==> src/rtl/mul_pkg.sv <==
// Shared definitions for the multiply-accumulate slice.
//   state_t : two-state control encoding (accumulating / holding a result)
//   MUL_W   : width of one product from the upstream 8x8 multiplier
//   clog2   : ceiling log2, used to size the beat counter
package mul_pkg;

    typedef enum logic {
        ST_ACCUM = 1'b0,
        ST_HOLD  = 1'b1
    } state_t;

    localparam int MUL_W = 16;

    // Ceiling log2, never below 1 so a counter always has at least one bit.
    function automatic int clog2(input int value);
        int bits;
        int rem;
        bits = 0;
        rem  = value - 1;
        while (rem > 0) begin
            bits++;
            rem = rem >> 1;
        end
        return (bits < 1) ? 1 : bits;
    endfunction

endpackage

==> src/rtl/beat_counter.sv <==
// Modulo-LEN beat counter.
//   clk, rst_n : clock, asynchronous active-low reset
//   i_inc      : advance by one (wraps to 0 after LEN-1)
//   i_clr      : synchronous clear, takes priority over i_inc
//   o_tc       : terminal count, high while the count equals LEN-1
module beat_counter
    import mul_pkg::*;
#(
    parameter int LEN = 8
) (
    input  logic clk,
    input  logic rst_n,
    input  logic i_inc,
    input  logic i_clr,
    output logic o_tc
);

    localparam int CNT_W = clog2(LEN);

    logic [CNT_W-1:0] r_count;
    logic             w_tc;

    assign w_tc = (r_count == CNT_W'(LEN - 1));
    assign o_tc = w_tc;

    always_ff @(posedge clk or negedge rst_n) begin
        if (!rst_n) begin
            r_count <= '0;
        end else if (i_clr) begin
            r_count <= '0;
        end else if (i_inc) begin
            r_count <= w_tc ? '0 : r_count + CNT_W'(1);
        end
    end

endmodule

==> src/rtl/mul_accumulator.sv <==
// Dot-product accumulator behind the 8x8 unsigned multiplier.
// Sums LEN consecutive 16-bit products into an ACC_W-bit result and presents
// it on a valid/ready port; input is stalled while a result is held.
//   clk, rst_n          : clock, asynchronous active-low reset
//   clear               : abort the partial group (ignored while holding a result)
//   mul, in_valid       : product beat in / in_ready : beat accepted this cycle
//   acc_out, out_valid  : completed sum / out_ready : consumer takes it
//   ovf                 : the delivered sum wrapped past 2^ACC_W-1
module mul_accumulator
    import mul_pkg::*;
#(
    parameter int LEN   = 8,
    parameter int ACC_W = 20
) (
    input  logic             clk,
    input  logic             rst_n,
    input  logic             clear,
    input  logic [MUL_W-1:0] mul,
    input  logic             in_valid,
    output logic             in_ready,
    output logic [ACC_W-1:0] acc_out,
    output logic             out_valid,
    input  logic             out_ready,
    output logic             ovf
);

    state_t           r_state;
    logic [ACC_W-1:0] r_acc;
    logic [ACC_W-1:0] r_acc_out;
    logic             r_sticky;
    logic             r_ovf;

    logic             w_accum;
    logic             w_fire;
    logic             w_clr;
    logic             w_last;
    logic [ACC_W:0]   w_sum;

    assign w_accum = (r_state == ST_ACCUM);
    // clear wins over a beat in the same cycle; in HOLD neither has any effect.
    assign w_clr   = w_accum & clear;
    assign w_fire  = w_accum & in_valid & ~clear;

    // One extra bit captures the carry-out of this add for the sticky flag.
    assign w_sum = {1'b0, r_acc} + {{(ACC_W + 1 - MUL_W){1'b0}}, mul};

    beat_counter #(
        .LEN   (LEN)
    ) u_beat_counter (
        .clk   (clk),
        .rst_n (rst_n),
        .i_inc (w_fire),
        .i_clr (w_clr),
        .o_tc  (w_last)
    );

    // NOTE: all state is updated with non-blocking assignments so every
    // register samples pre-edge values regardless of statement order.
    always_ff @(posedge clk or negedge rst_n) begin
        if (!rst_n) begin
            r_state   <= ST_ACCUM;
            r_acc     <= '0;
            r_acc_out <= '0;
            r_sticky  <= 1'b0;
            r_ovf     <= 1'b0;
        end else begin
            case (r_state)
                ST_ACCUM: begin
                    if (w_clr) begin
                        r_acc    <= '0;
                        r_sticky <= 1'b0;
                    end else if (w_fire) begin
                        if (w_last) begin
                            r_acc_out <= w_sum[ACC_W-1:0];
                            r_ovf     <= w_sum[ACC_W] | r_sticky;
                            r_acc     <= '0;
                            r_sticky  <= 1'b0;
                            r_state   <= ST_HOLD;
                        end else begin
                            r_acc    <= w_sum[ACC_W-1:0];
                            r_sticky <= r_sticky | w_sum[ACC_W];
                        end
                    end
                end
                ST_HOLD: begin
                    if (out_ready) begin
                        r_ovf   <= 1'b0;
                        r_state <= ST_ACCUM;
                    end
                end
                default: r_state <= ST_ACCUM;
            endcase
        end
    end

    // Handshake outputs depend only on the state register.
    assign in_ready  = w_accum;
    assign out_valid = (r_state == ST_HOLD);
    assign acc_out   = r_acc_out;
    assign ovf       = r_ovf;

endmodule
==> config.mk <==
export PLATFORM = ihp-sg13g2
export DESIGN_NAME = mul_accumulator
export DESIGN_NICKNAME = d
export VERILOG_FILES = /design/src/rtl/mul_pkg.sv /design/src/rtl/beat_counter.sv /design/src/rtl/mul_accumulator.sv
export SDC_FILE = /design/constraint.sdc
export NUM_CORES = 1
export LEC_CHECK = 0
export BUFFER_PORTS_ARGS = -buffer_cell sg13g2_buf_2
export CAP_MARGIN = 25
export CELL_PAD_IN_SITES_DETAIL_PLACEMENT = 0
export CELL_PAD_IN_SITES_GLOBAL_PLACEMENT = 1
export CORE_UTILIZATION = 45
export CTS_CLUSTER_SIZE = 6
export DETAILED_ROUTE_END_ITERATION = 6
export PLACE_DENSITY = 0.88
export SYNTH_ARGS = -nofsm -noshare
export SYNTH_HDL_FRONTEND = slang
export SYNTH_SLANG_ARGS = --single-unit
==> constraint.sdc <==
create_clock -name clk -period 5.91 [get_ports clk]
set_input_delay 1.182 -clock clk [delete_from_list [all_inputs] [get_ports clk]]
set_output_delay 1.182 -clock clk [all_outputs]
set_load 0.02 [all_outputs]
# Yosys cells after proc, flatten, opt, wreduce, memory -nomap -nowiden

Cells that the tools add are included.

Bits in registers: 46
Output and inout bits: 23
Logic and storage cells: 43

$add $sub $neg: 2
Eq/ne operators: 5
Muxes and demuxes: 19
Bitwise logic cells: 7
Reduce and logical (&&, ||, !) cells: 4

Operators by type and width:

| kind                | count |
|---|---|
| $mux 20             | 3 |
| $add 20x16->21      | 1 |
| $mux 1              | 11 |
| $mux 3              | 3 |
| $reduce_and 4->1    | 2 |
| $ne 2x1->1 const B  | 2 |
| $ne 2x2->1 const B  | 2 |
| $pmux 1 s2          | 2 |
| $add 3x1->3 const B | 1 |
| $and 1x1->1         | 3 |
| $eq 3x3->1 const B  | 1 |
| $not 1->1           | 3 |
| $reduce_and 2->1    | 1 |
| $reduce_bool 2->1   | 1 |
| $or 1x1->1          | 1 |

# Longest topological paths before layout

Gate-level depths: netlist of run 1.

Word-level depth: 6
Mapped depth: 12
Gate-level depth less buffers: 10

# Modules after synthesis

Synthesis of run 1 repeated with hierarchy kept, for this count alone.

Cell total of the unflattened synthesis: 338
Area total of the unflattened synthesis: 5112.7 um^2

By module, submodules not included:

| module          | times used | cells an instance | area an instance (um^2) |
|---|---|---|---|
| mul_accumulator | 1          | 326               | 4871.4 |
| beat_counter    | 1          | 12                | 241.3 |

# Least setup slack after synthesis of run 1

Ideal clock, no wire load.

Path type: input -> register
From: in mul[0]
To: reg r_sticky
Setup time: 0.127 ns
Data arrival time: 2.629 ns
Required time: 5.783 ns
Slack: 3.154 ns
Cell stages on the path: 11
Path buffers: 1
Cell sequence: a21o_1 a21oi_2 a221oi_1 a221oi_1 nor4_2 a21oi_2 nor3_1 or3_1 buf_4 nand4_1 a22oi_1

Word-level cells in the longest chain between the ends: 5

Ends and longest elaborated chain:

| element              | RTL line              | RTL |
|---|---|---|
| start, declared      | mul_accumulator.sv:18 | `input logic [MUL_W-1:0] mul,` |
| $add 20x16->21       | mul_accumulator.sv:45 | `assign w_sum = {1'b0, r_acc} + {{(ACC_W + 1 - MUL_W){1'b0}}, mul};` |
| $or 1x1->1           | mul_accumulator.sv:81 | `r_sticky <= r_sticky \| w_sum[ACC_W];` |
| $mux 1               | mul_accumulator.sv:73 | `if (w_last) begin` |
| $mux 1               | mul_accumulator.sv:72 | `end else if (w_fire) begin` |
| $mux 1               | mul_accumulator.sv:69 | `if (w_clr) begin` |
| end signal, assigned | mul_accumulator.sv:81 |  |
| end, declared        | mul_accumulator.sv:30 | `logic r_sticky;` |

No other way between the ends. The select of a mux whose other input is x is not followed.
A chain may end at the register's enable or synchronous reset.

# Worst setup path in the final report of run 1

Same ends and word-level chain as after synthesis.

==> qor.yml, run 1 <==
r2r_setup_slack_ps: 3760
place_hpwl_um: 8125
crit_type: "in -> reg"
p_leak_nw: 398.1
holdPathStages: 2
slowest_stage: "a221oi_1"
worstMarginPinSlew_ps: 488.0
dp_cells: 439
htree_levels: 3
drv_fanout: 0
grt_pass1_wl_um: 17400
synth.net_count: 410
worst_slack_ps: 3012
via_per_inst: 6.404
cp-end-kind: "flop"
clock_latency_ps: 230
path_clk_slew_ps: 40
die_area_sq_um: 21450
ys_warn_count: 1
netlist_area_sq_um: 5592
layout-area-overhead-vs-synth_pct: 9.345
synth_seq_cells: 46
first_iter_violations: 207
drt_wl_total_um: 10480
cts_resized: 0
min_to: "acc_out[2]"
skew_ps: 6.407
max_cap_violations: 0
status: "finished, final reports clean"
cts_buffer_depth: 2
final_cell_mix: "56 x o21ai_1, 46 x dfrbpq_1, 43 x buf_2, 42 x nand2_1, 34 x nor2_1"
whs_ps: 282.1
path_cells: "buf_2, a21o_1, a21oi_2, a221oi_1, a221oi_1, nor4_2, a21oi_2, nor3_1, or3_1, nand4_1, a22oi_1"
fin_cells: 450
regToRegStartpoint: "r_acc[0]"
cp-start-kind: "input pin"
timing.final.crit_period_ps: 2898
preCtsSetupSlack_ps: 2814
die_w_um: 146.5
gp_congestion: 0.4704
grt_overflow: 0
hold_violations: 0
drtPass1Iterations: 4
p_per_area_nw_per_um2: 114.5
maxSlewHeadroom: 0.8054
hold_class: "reg -> reg"
path_max_fanout: 6
layout_commonest_cell: "o21ai_1"
ys_seq_area_frac: 0.4030
cts_root_buffer: "buf_4"
rows: 29
io_pins: 44
drive_above_1_share: 0.1267
grt_util_all_layers: 0.06921
worstHoldStart: "acc_out[2]"
taps: 0
final_nets: 471
antenna_found_initial: 0
drc: 0
holdBufCountCts: 0
post-route-cell-area_sq_um: 6115
fmax_mhz: 345.0
post-route-period-util: 0.4904
wire_per_inst_um: 23.30
numCtsBuffers: 9
worstRegToRegCells: 10
cts_tree: "built"
antenna_cells: 0
synthCells: 389
grt_max_degree: 9
num_vias: 2882
setup_viol: 0
die_h_um: 146.5
postPlaceCellArea_sq_um: 5973
finalMaxSlewViolations: 0
rsz0062_at_grt: "no"
core_area_sq_um: 12150
cp.arrival_ps: 3000
r2r_end: "r_sticky"
setup-tns-final_ps: 0
ys_types: 30
portBuffers: 43
grt_pass1_vias: 2842
synth_area_per_cell_sq_um: 14.38
peakVddDrop_mv: 1.913
postCtsSetupBuffers: 0
initial_utilization: 0.4601
clock-sinks: 46
cp_slowest_stage_delay_ps: 340
crit_required_ps: 6010
antenna_left: 0
metal layers:
layer	wire length [um]	vias to the layer above	track usage
Metal5	0	-	0
Metal1	-	1508	-
Metal4	230	0	0.0006478
Metal2	5672	1314	0.1805
Metal3	4580	60	0.1050
power by group:
part	internal (mW)	total (mW)	switching [mW]
Sequential	0.443	0.457	0.0139
Clock	0.0571	0.128	0.0711
Combinational	0.0468	0.115	0.0683
cell type report:
class	count	area, sq um
sequential	46	2253
clock buffer	9	130.6
multi-input combinational	297	2996
clock inverter	2	10.89
timing repair buffer	68	571.5
inverter	28	152.4
fill	749	6040
critical path: cells and delay by family:
family                 cells  cell delay, ps
AO/OA/AOI/OAI              6             950
AND/OR/NAND/NOR            4             770
buffers and inverters      1              90
metrics by stage:
step / power (mW) / util
floorplan: 0.5471 / -
global placement: 0.5732 / 0.4914
detailed placement: 0.5764 / 0.4914
CTS: 0.7031 / 0.5031
global route: 0.7335 / 0.5031
finish: 0.7002 / 0.5031
cell usage after synthesis, drive strengths merged:
library cell / number / area, sq um
buf: 18 / 190.5
nand4: 4 / 43.55
and3: 2 / 25.40
a21o: 18 / 228.6
dfrbpq: 46 / 2253
or4: 2 / 29.03
and2: 6 / 54.43
or3: 9 / 114.3
nand2: 43 / 315.7
a22oi: 14 / 151.9
o21ai: 56 / 508.0
nor3: 20 / 181.4
inv: 28 / 152.4
nand2b: 2 / 18.14
nor4: 6 / 87.09
mux2: 2 / 36.29
nand3b: 1 / 12.70
nand3: 16 / 145.2
xnor2: 23 / 333.8
xor2: 12 / 174.2
a221oi: 4 / 58.06
nor2: 34 / 246.8
a21oi: 17 / 165.1
or2: 4 / 36.29
and4: 2 / 29.03
logic make-up after synthesis:
group,after synthesis,share of synthesized area
AOI/OAI and AO/OA,109,0.1988
xor gates and xnor gates,35,0.09086
buffers and inverters,46,0.06133
DFF,46,0.4030
muxes,2,0.006490
and+or+nand+nor,151,0.2395
sequential cells by signal (all words and copies together), names as in the netlist:
register,flops
u_beat_counter.r_count,3
out_valid,1
r_acc,20
r_sticky,1
acc_out,20
ovf,1
how the worst max path moves through the flow:
stage / start / to / slack, ps / cells past startpoint
final: mul[0] / r_sticky / 3010 / 11
after global placement: mul[0] / r_sticky / 2870 / 11
after global routing: mul[0] / r_acc[10] / 2840 / 11
after CTS: mul[0] / r_acc[10] / 3060 / 11
after detailed placement: mul[0] / r_acc[10] / 2810 / 11
after floorplan: mul[0] / r_sticky / 3150 / 11
No activity file was read; power rests on OpenSTA's default activity.
==> inputs of run 2 (changes only) <==
--- a/config.mk
+++ b/config.mk
@@ -9,10 +9,10 @@
 export CAP_MARGIN = 25
 export CELL_PAD_IN_SITES_DETAIL_PLACEMENT = 0
 export CELL_PAD_IN_SITES_GLOBAL_PLACEMENT = 1
-export CORE_UTILIZATION = 45
+export CORE_UTILIZATION = 41
 export CTS_CLUSTER_SIZE = 6
 export DETAILED_ROUTE_END_ITERATION = 6
-export PLACE_DENSITY = 0.88
+export PLACE_DENSITY = 0.84
 export SYNTH_ARGS = -nofsm -noshare
 export SYNTH_HDL_FRONTEND = slang
 export SYNTH_SLANG_ARGS = --single-unit
==> constraint.sdc (replaced) <==
create_clock -name clk -period 2.57 [get_ports clk]
set_input_delay 0.514 -clock clk [delete_from_list [all_inputs] [get_ports clk]]
set_output_delay 0.514 -clock clk [all_outputs]
set_load 0.02 [all_outputs]
==> run 2 against run 1 <==
Worst setup slack got worse by 2500 ps. Combinational power increased by 130%. Wire length increased by 2.8%. Sequential power increased by 130%. Critical path depth unchanged. Clock power increased by 130%. Via count decreased by 2.0%. Critical path type unchanged. Largest power group unchanged.
==> qor.yml, run 2 (synthesized netlist as in run 1, its figures left out) <==
taps: 0
r2r_end: "r_sticky"
rows: 30
cts_root_buffer: "buf_4"
postCtsSetupBuffers: 0
setup-tns-final_ps: 0
cts_buffer_depth: 2
finalMaxSlewViolations: 0
fin_util: 0.4658
p_leak_nw: 459.7
htree_levels: 3
die_h_um: 151.8
die_area_sq_um: 23040
drtPass1Iterations: 4
grt_util_all_layers: 0.06567
dp_cells: 442
core_area_sq_um: 13170
worstMarginPinSlew_ps: 389.4
numCtsBuffers: 9
min_to: "acc_out[2]"
cts_tree: "built"
wire_per_inst_um: 23.78
status: "finished, final reports clean"
multi_input_area_sq_um: 2996
fin_cells: 453
fmax_mhz: 479.3
nFillCells: 814
path_max_fanout: 6
drt_wl_total_um: 10770
final_nets: 474
antenna_left: 0
gp_congestion: 0.4718
max_cap_violations: 0
portBuffers: 43
die_w_um: 151.8
timing.final.crit_period_ps: 2086
skew_ps: 10.53
num_vias: 2824
clock_latency_ps: 240
hold_class: "reg -> reg"
final_cell_mix: "56 x o21ai_1, 46 x dfrbpq_1, 43 x buf_2, 42 x nand2_1, 34 x nor2_1"
layout.area.seq_sq_um: 2253
worstHoldStart: "acc_out[2]"
cp-start-kind: "input pin"
grt_pass1_wl_um: 17730
maxSlewHeadroom: 0.8447
r2r_setup_slack_ps: 570
holdBufCountCts: 0
clock-sinks: 46
io_pins: 44
post-route-period-util: 0.8118
regToRegStartpoint: "r_acc[0]"
p_per_area_nw_per_um2: 263.3
antenna_cells: 0
antenna_found_initial: 0
drv_fanout: 0
holdPathStages: 2
setup_viol: 0
grt_overflow: 0
place_hpwl_um: 8458
rsz0062_at_grt: "no"
grt_max_degree: 9
cp.arrival_ps: 2190
path_clk_slew_ps: 40
peakVddDrop_mv: 4.552
initial_utilization: 0.4245
worstRegToRegCells: 10
drc: 0
via_per_inst: 6.234
cp-end-kind: "flop"
cts_resized: 0
drive_above_1_share: 0.1258
first_iter_violations: 214
layout_commonest_cell: "o21ai_1"
hold_violations: 0
layout-area-overhead-vs-synth_pct: 9.734
crit_type: "in -> reg"
grt_pass1_vias: 2838
crit_required_ps: 2670
-- run 2: area by class of cell --
type                    instances  share of cell area
clock buffers                   9             0.02129
clock inverters                 2            0.001774
inverters                      28             0.02484
multi-input cells             297              0.4882
flip-flops and latches         46              0.3672
repair buffers                 71             0.09669
-- run 2: worst max path at each step --
| stage | startpoint | end | cells after the start |
|---|---|---|---|
| 5_1_grt | mul[0] | r_acc[10] | 11 |
| 3_3_place_gp | mul[0] | r_acc[10] | 11 |
| 4_1_cts | mul[0] | r_acc[10] | 11 |
| 6_report | mul[0] | r_sticky | 11 |
| 3_5_place_dp | mul[0] | r_acc[10] | 11 |
| 2_1_floorplan | mul[0] | r_sticky | 11 |
-- run 2: where the power goes --
group	total (mW)	internal, mW	switching [mW]
sequential	1.05	1.02	0.0315
combinational	0.266	0.108	0.158
clock	0.300	0.131	0.168
-- run 2: critical path, stage by stage --
cell	delay, ps
buf_2	90
a21o_1	120
a21oi_2	80
a221oi_1	320
a221oi_1	180
nor4_2	160
a21oi_2	90
nor3_1	160
or3_1	190
nand4_1	170
a22oi_1	110
-- run 2: metrics by stage --
stage / power, mW / hold slack (ps) / cell area (sq um) / setup WS (ps)
floorplan: 1.258 / 277.5 / 5592 / 481.9
global placement: 1.321 / 272.7 / 5995 / 273.0
detailed placement: 1.329 / 275.1 / 5995 / 240.9
CTS: 1.625 / 287.6 / 6136 / 490.7
global route: 1.694 / 307.7 / 6136 / 289.7
finish: 1.616 / 286.9 / 6136 / 483.7
-- run 2: layer usage --
layer   GRT usage  share of wire  vias up  wire length (um)
Metal3     0.1042           0.45       64              4819
Metal4          0          0.026        0               283
Metal5          0              0        -                 0
Metal2     0.1658           0.53     1246              5669
Metal1          -              -     1514                 -
==> inputs of run 3 (changes only) <==
--- a/config.mk
+++ b/config.mk
@@ -5,14 +5,15 @@
 export SDC_FILE = /design/constraint.sdc
 export NUM_CORES = 1
 export LEC_CHECK = 0
+export ABC_AREA = 1
 export BUFFER_PORTS_ARGS = -buffer_cell sg13g2_buf_2
 export CAP_MARGIN = 25
 export CELL_PAD_IN_SITES_DETAIL_PLACEMENT = 0
 export CELL_PAD_IN_SITES_GLOBAL_PLACEMENT = 1
-export CORE_UTILIZATION = 41
+export CORE_UTILIZATION = 44
 export CTS_CLUSTER_SIZE = 6
 export DETAILED_ROUTE_END_ITERATION = 6
-export PLACE_DENSITY = 0.84
+export PLACE_DENSITY = 0.88
 export SYNTH_ARGS = -nofsm -noshare
 export SYNTH_HDL_FRONTEND = slang
 export SYNTH_SLANG_ARGS = --single-unit
==> constraint.sdc (replaced) <==
create_clock -name clk -period 2.1 [get_ports clk]
set_input_delay 0.42 -clock clk [delete_from_list [all_inputs] [get_ports clk]]
set_output_delay 0.42 -clock clk [all_outputs]
set_load 0.02 [all_outputs]
==> run 3 against run 2 <==
Clock-buffer cell count did not move. Design area fell by 17%. Via count fell by 27%. Power rose by 37%. Largest cell class is now flip-flops and latches. Clock power rose by 17%. Flip-flop and latch count did not move. Combinational power rose by 70%. Global-route usage fell by 0.44 points. Wire length fell by 28%. Sequential share of layout area rose by 7.4 points. Hold slack improved by 2.9 ps. Synthesized area fell by 20%. Critical path type unchanged.
==> qor.yml, run 3 <==
status: "finished, final reports clean"
path_max_fanout: 2
wl_metal2_um: 4451
drtPass1Iterations: 4
final_cell_mix: "68 x nand2_1, 46 x dfrbpq_1, 44 x buf_2, 36 x inv_1, 31 x nor2_1"
rows: 26
antenna_left: 0
worstHoldStart: "u_beat_counter.r_count[2]"
holdBufCountCts: 0
drv_fanout: 0
path_cells: "buf_2, nor2_1, o21ai_1, nand2_1, nand2_2, nand2_2, nand2_2, nand2_2, nand3_1, nand3_1, nand2_1, nand2_1, nand2_1, nand2_1, nand2_1, nand2_1, nand3_1, nand2_1, nand2_1, nand2_1, nand3_1, o21ai_1"
layout_commonest_cell: "nand2_1"
cp_slowest_stage_delay_ps: 110
grt_pass1_wl_um: 12610
grt_pass1_vias: 2127
max_cap_violations: 0
ys_warn_count: 1
core_area_sq_um: 9859
p_leak_nw: 317.7
ys_types: 22
holdPathStages: 2
postCtsSetupBuffers: 0
cp-end-kind: "flop"
crit_type: "in -> reg"
synth.net_count: 325
via_per_inst: 5.549
fmax_mhz: 532.9
regToRegStartpoint: "r_acc[0]"
setup-tns-final_ps: 0
synth_top_area_cell: "dfrbpq_1"
ys_seq_area_frac: 0.5018
initial_utilization: 0.4555
drc: 0
io_pins: 44
die_area_sq_um: 18500
netlist_top_cells_area: "dfrbpq_1 50%, nand2_1 11%, nor2_1 5.0%"
netlist.area_leader.share: 0.5018
r2r_setup_slack_ps: 250
maxSlewHeadroom: 0.8956
nFillCells: 588
crit_required_ps: 2190
hold_violations: 0
peakVddDrop_mv: 3.421
cpMostUsedCell: "nand2_1"
antenna_found_initial: 0
finalMaxSlewViolations: 0
cts_tree: "built"
place_hpwl_um: 6227
antenna_cells: 0
cp-start-kind: "input pin"
whs_ps: 289.8
drt_wl_total_um: 7801
slowest_stage: "nand3_1"
cts_resized: 0
yosysMostFrequentCell: "nand2_1"
grt_overflow: 0
netlist_area_sq_um: 4491
ys_top_cells_by_count: "68 x nand2_1, 46 x dfrbpq_1, 34 x inv_1, 31 x nor2_1, 23 x o21ai_1"
taps: 0
setup_viol: 0
final_nets: 391
top_layer_used: "Metal4"
multi_input_area_sq_um: 2001
numCtsBuffers: 9
wl_metal3_um: 3212
layout.area.seq_sq_um: 2253
die_h_um: 136.0
portBuffers: 43
p_per_area_nw_per_um2: 434.2
htree_levels: 3
cts_root_buffer: "buf_4"
cp.arrival_ps: 1960
hold_class: "reg -> reg"
drive_above_1_share: 0.1784
synth_seq_cells: 46
wl_metal4_um: 137
die_w_um: 136.0
power_mw: 2.216
synth_area_per_cell_sq_um: 14.77
grt_util_all_layers: 0.06122
wire_per_inst_um: 21.08
gp_congestion: 0.4725
synthCells: 304
timing.final.crit_period_ps: 1877
min_to: "u_beat_counter.r_count[2]"
first_iter_violations: 90
worstRegToRegCells: 21
rsz0062_at_grt: "no"
worstMarginPinSlew_ps: 261.7
synth_ff_type: "dfrbpq_1"
layout-area-overhead-vs-synth_pct: 13.66
skew_ps: 7.844
num_vias: 2053
path_clk_slew_ps: 50
r2r_end: "acc_out[19]"
grt_max_degree: 9
clock-sinks: 46
clock_latency_ps: 230
cts_buffer_depth: 2
post-route-period-util: 0.8936
[run 3: cell count changes in the layout (fill, tap and decap cells not counted), sizes merged, moves of 6 or more]
| cell | before | now |
|---|---|---|
| xnor2 | 23 | 6 |
| buf | 80 | 70 |
| or3 | 9 | 0 |
| inv | 30 | 36 |
| and2 | 6 | 0 |
| a22oi | 14 | 1 |
| nand2 | 43 | 80 |
| nor3 | 20 | 4 |
| a21o | 18 | 1 |
| nor4 | 6 | 0 |
| o21ai | 56 | 23 |
[run 3: cell type report]
type | count | share of cell area
Multi-Input combinational cell | 218 | 0.3921
Sequential cell | 46 | 0.4415
Timing Repair Buffer | 61 | 0.1024
Inverter | 34 | 0.03626
Clock inverter | 2 | 0.002133
Clock buffer | 9 | 0.02560
[run 3: per-layer routing]
layer	up-vias	GRT usage
Metal1	1139	-
Metal2	894	0.1599
Metal3	20	0.09275
Metal4	0	0
Metal5	-	0
[run 3: worst max-delay path: cells and delay by family]
kind            cells  cell delay [ps]
compound gates      2              160
buf+inv             1               60
simple gates       19             1320
[run 3: through the flow]
step / cells / worst slack (ps) / util / area, sq um
CTS: 370 / 231.6 / 0.5177 / 5104
global route: 370 / 33.01 / 0.5177 / 5104
global placement: 359 / 76.98 / 0.5033 / 4962
detailed placement: 359 / 0.2363 / 0.5033 / 4962
finish: 370 / 223.3 / 0.5177 / 5104
floorplan: 304 / 266.4 / - / 4491
[run 3: how the worst max path moves through the flow]
stage                start           to  slack, ps  depth (start not counted)
global route        mul[1]    r_acc[15]         30                         22
floorplan           mul[0]    r_acc[19]        270                         21
detailed placement  mul[1]    r_acc[15]        0.2                         22
global placement    mul[0]  acc_out[19]         80                         22
CTS                 mul[1]    r_acc[15]        230                         22
finish              mul[1]    r_acc[15]        220                         22
[run 3: cells by family (layout without fill, tap and decap cells)]
kind of cell              count (synthesis)  after routing  synth area share
DFF                                      46             46            0.5018
AOI/OAI and AO/OA                        44             44           0.09009
xor gates and xnor gates                 19             19           0.06141
buffers and inverters                    40            106           0.05253
muxes                                     7              7           0.02828
and+or+nand+nor                         148            148            0.2659
[run 3: report_power, final]
part / internal (mW) / total, mW / switching, mW
logic: 0.183 / 0.451 / 0.268
clock network: 0.160 / 0.351 / 0.190
registers: 1.36 / 1.41 / 0.0533
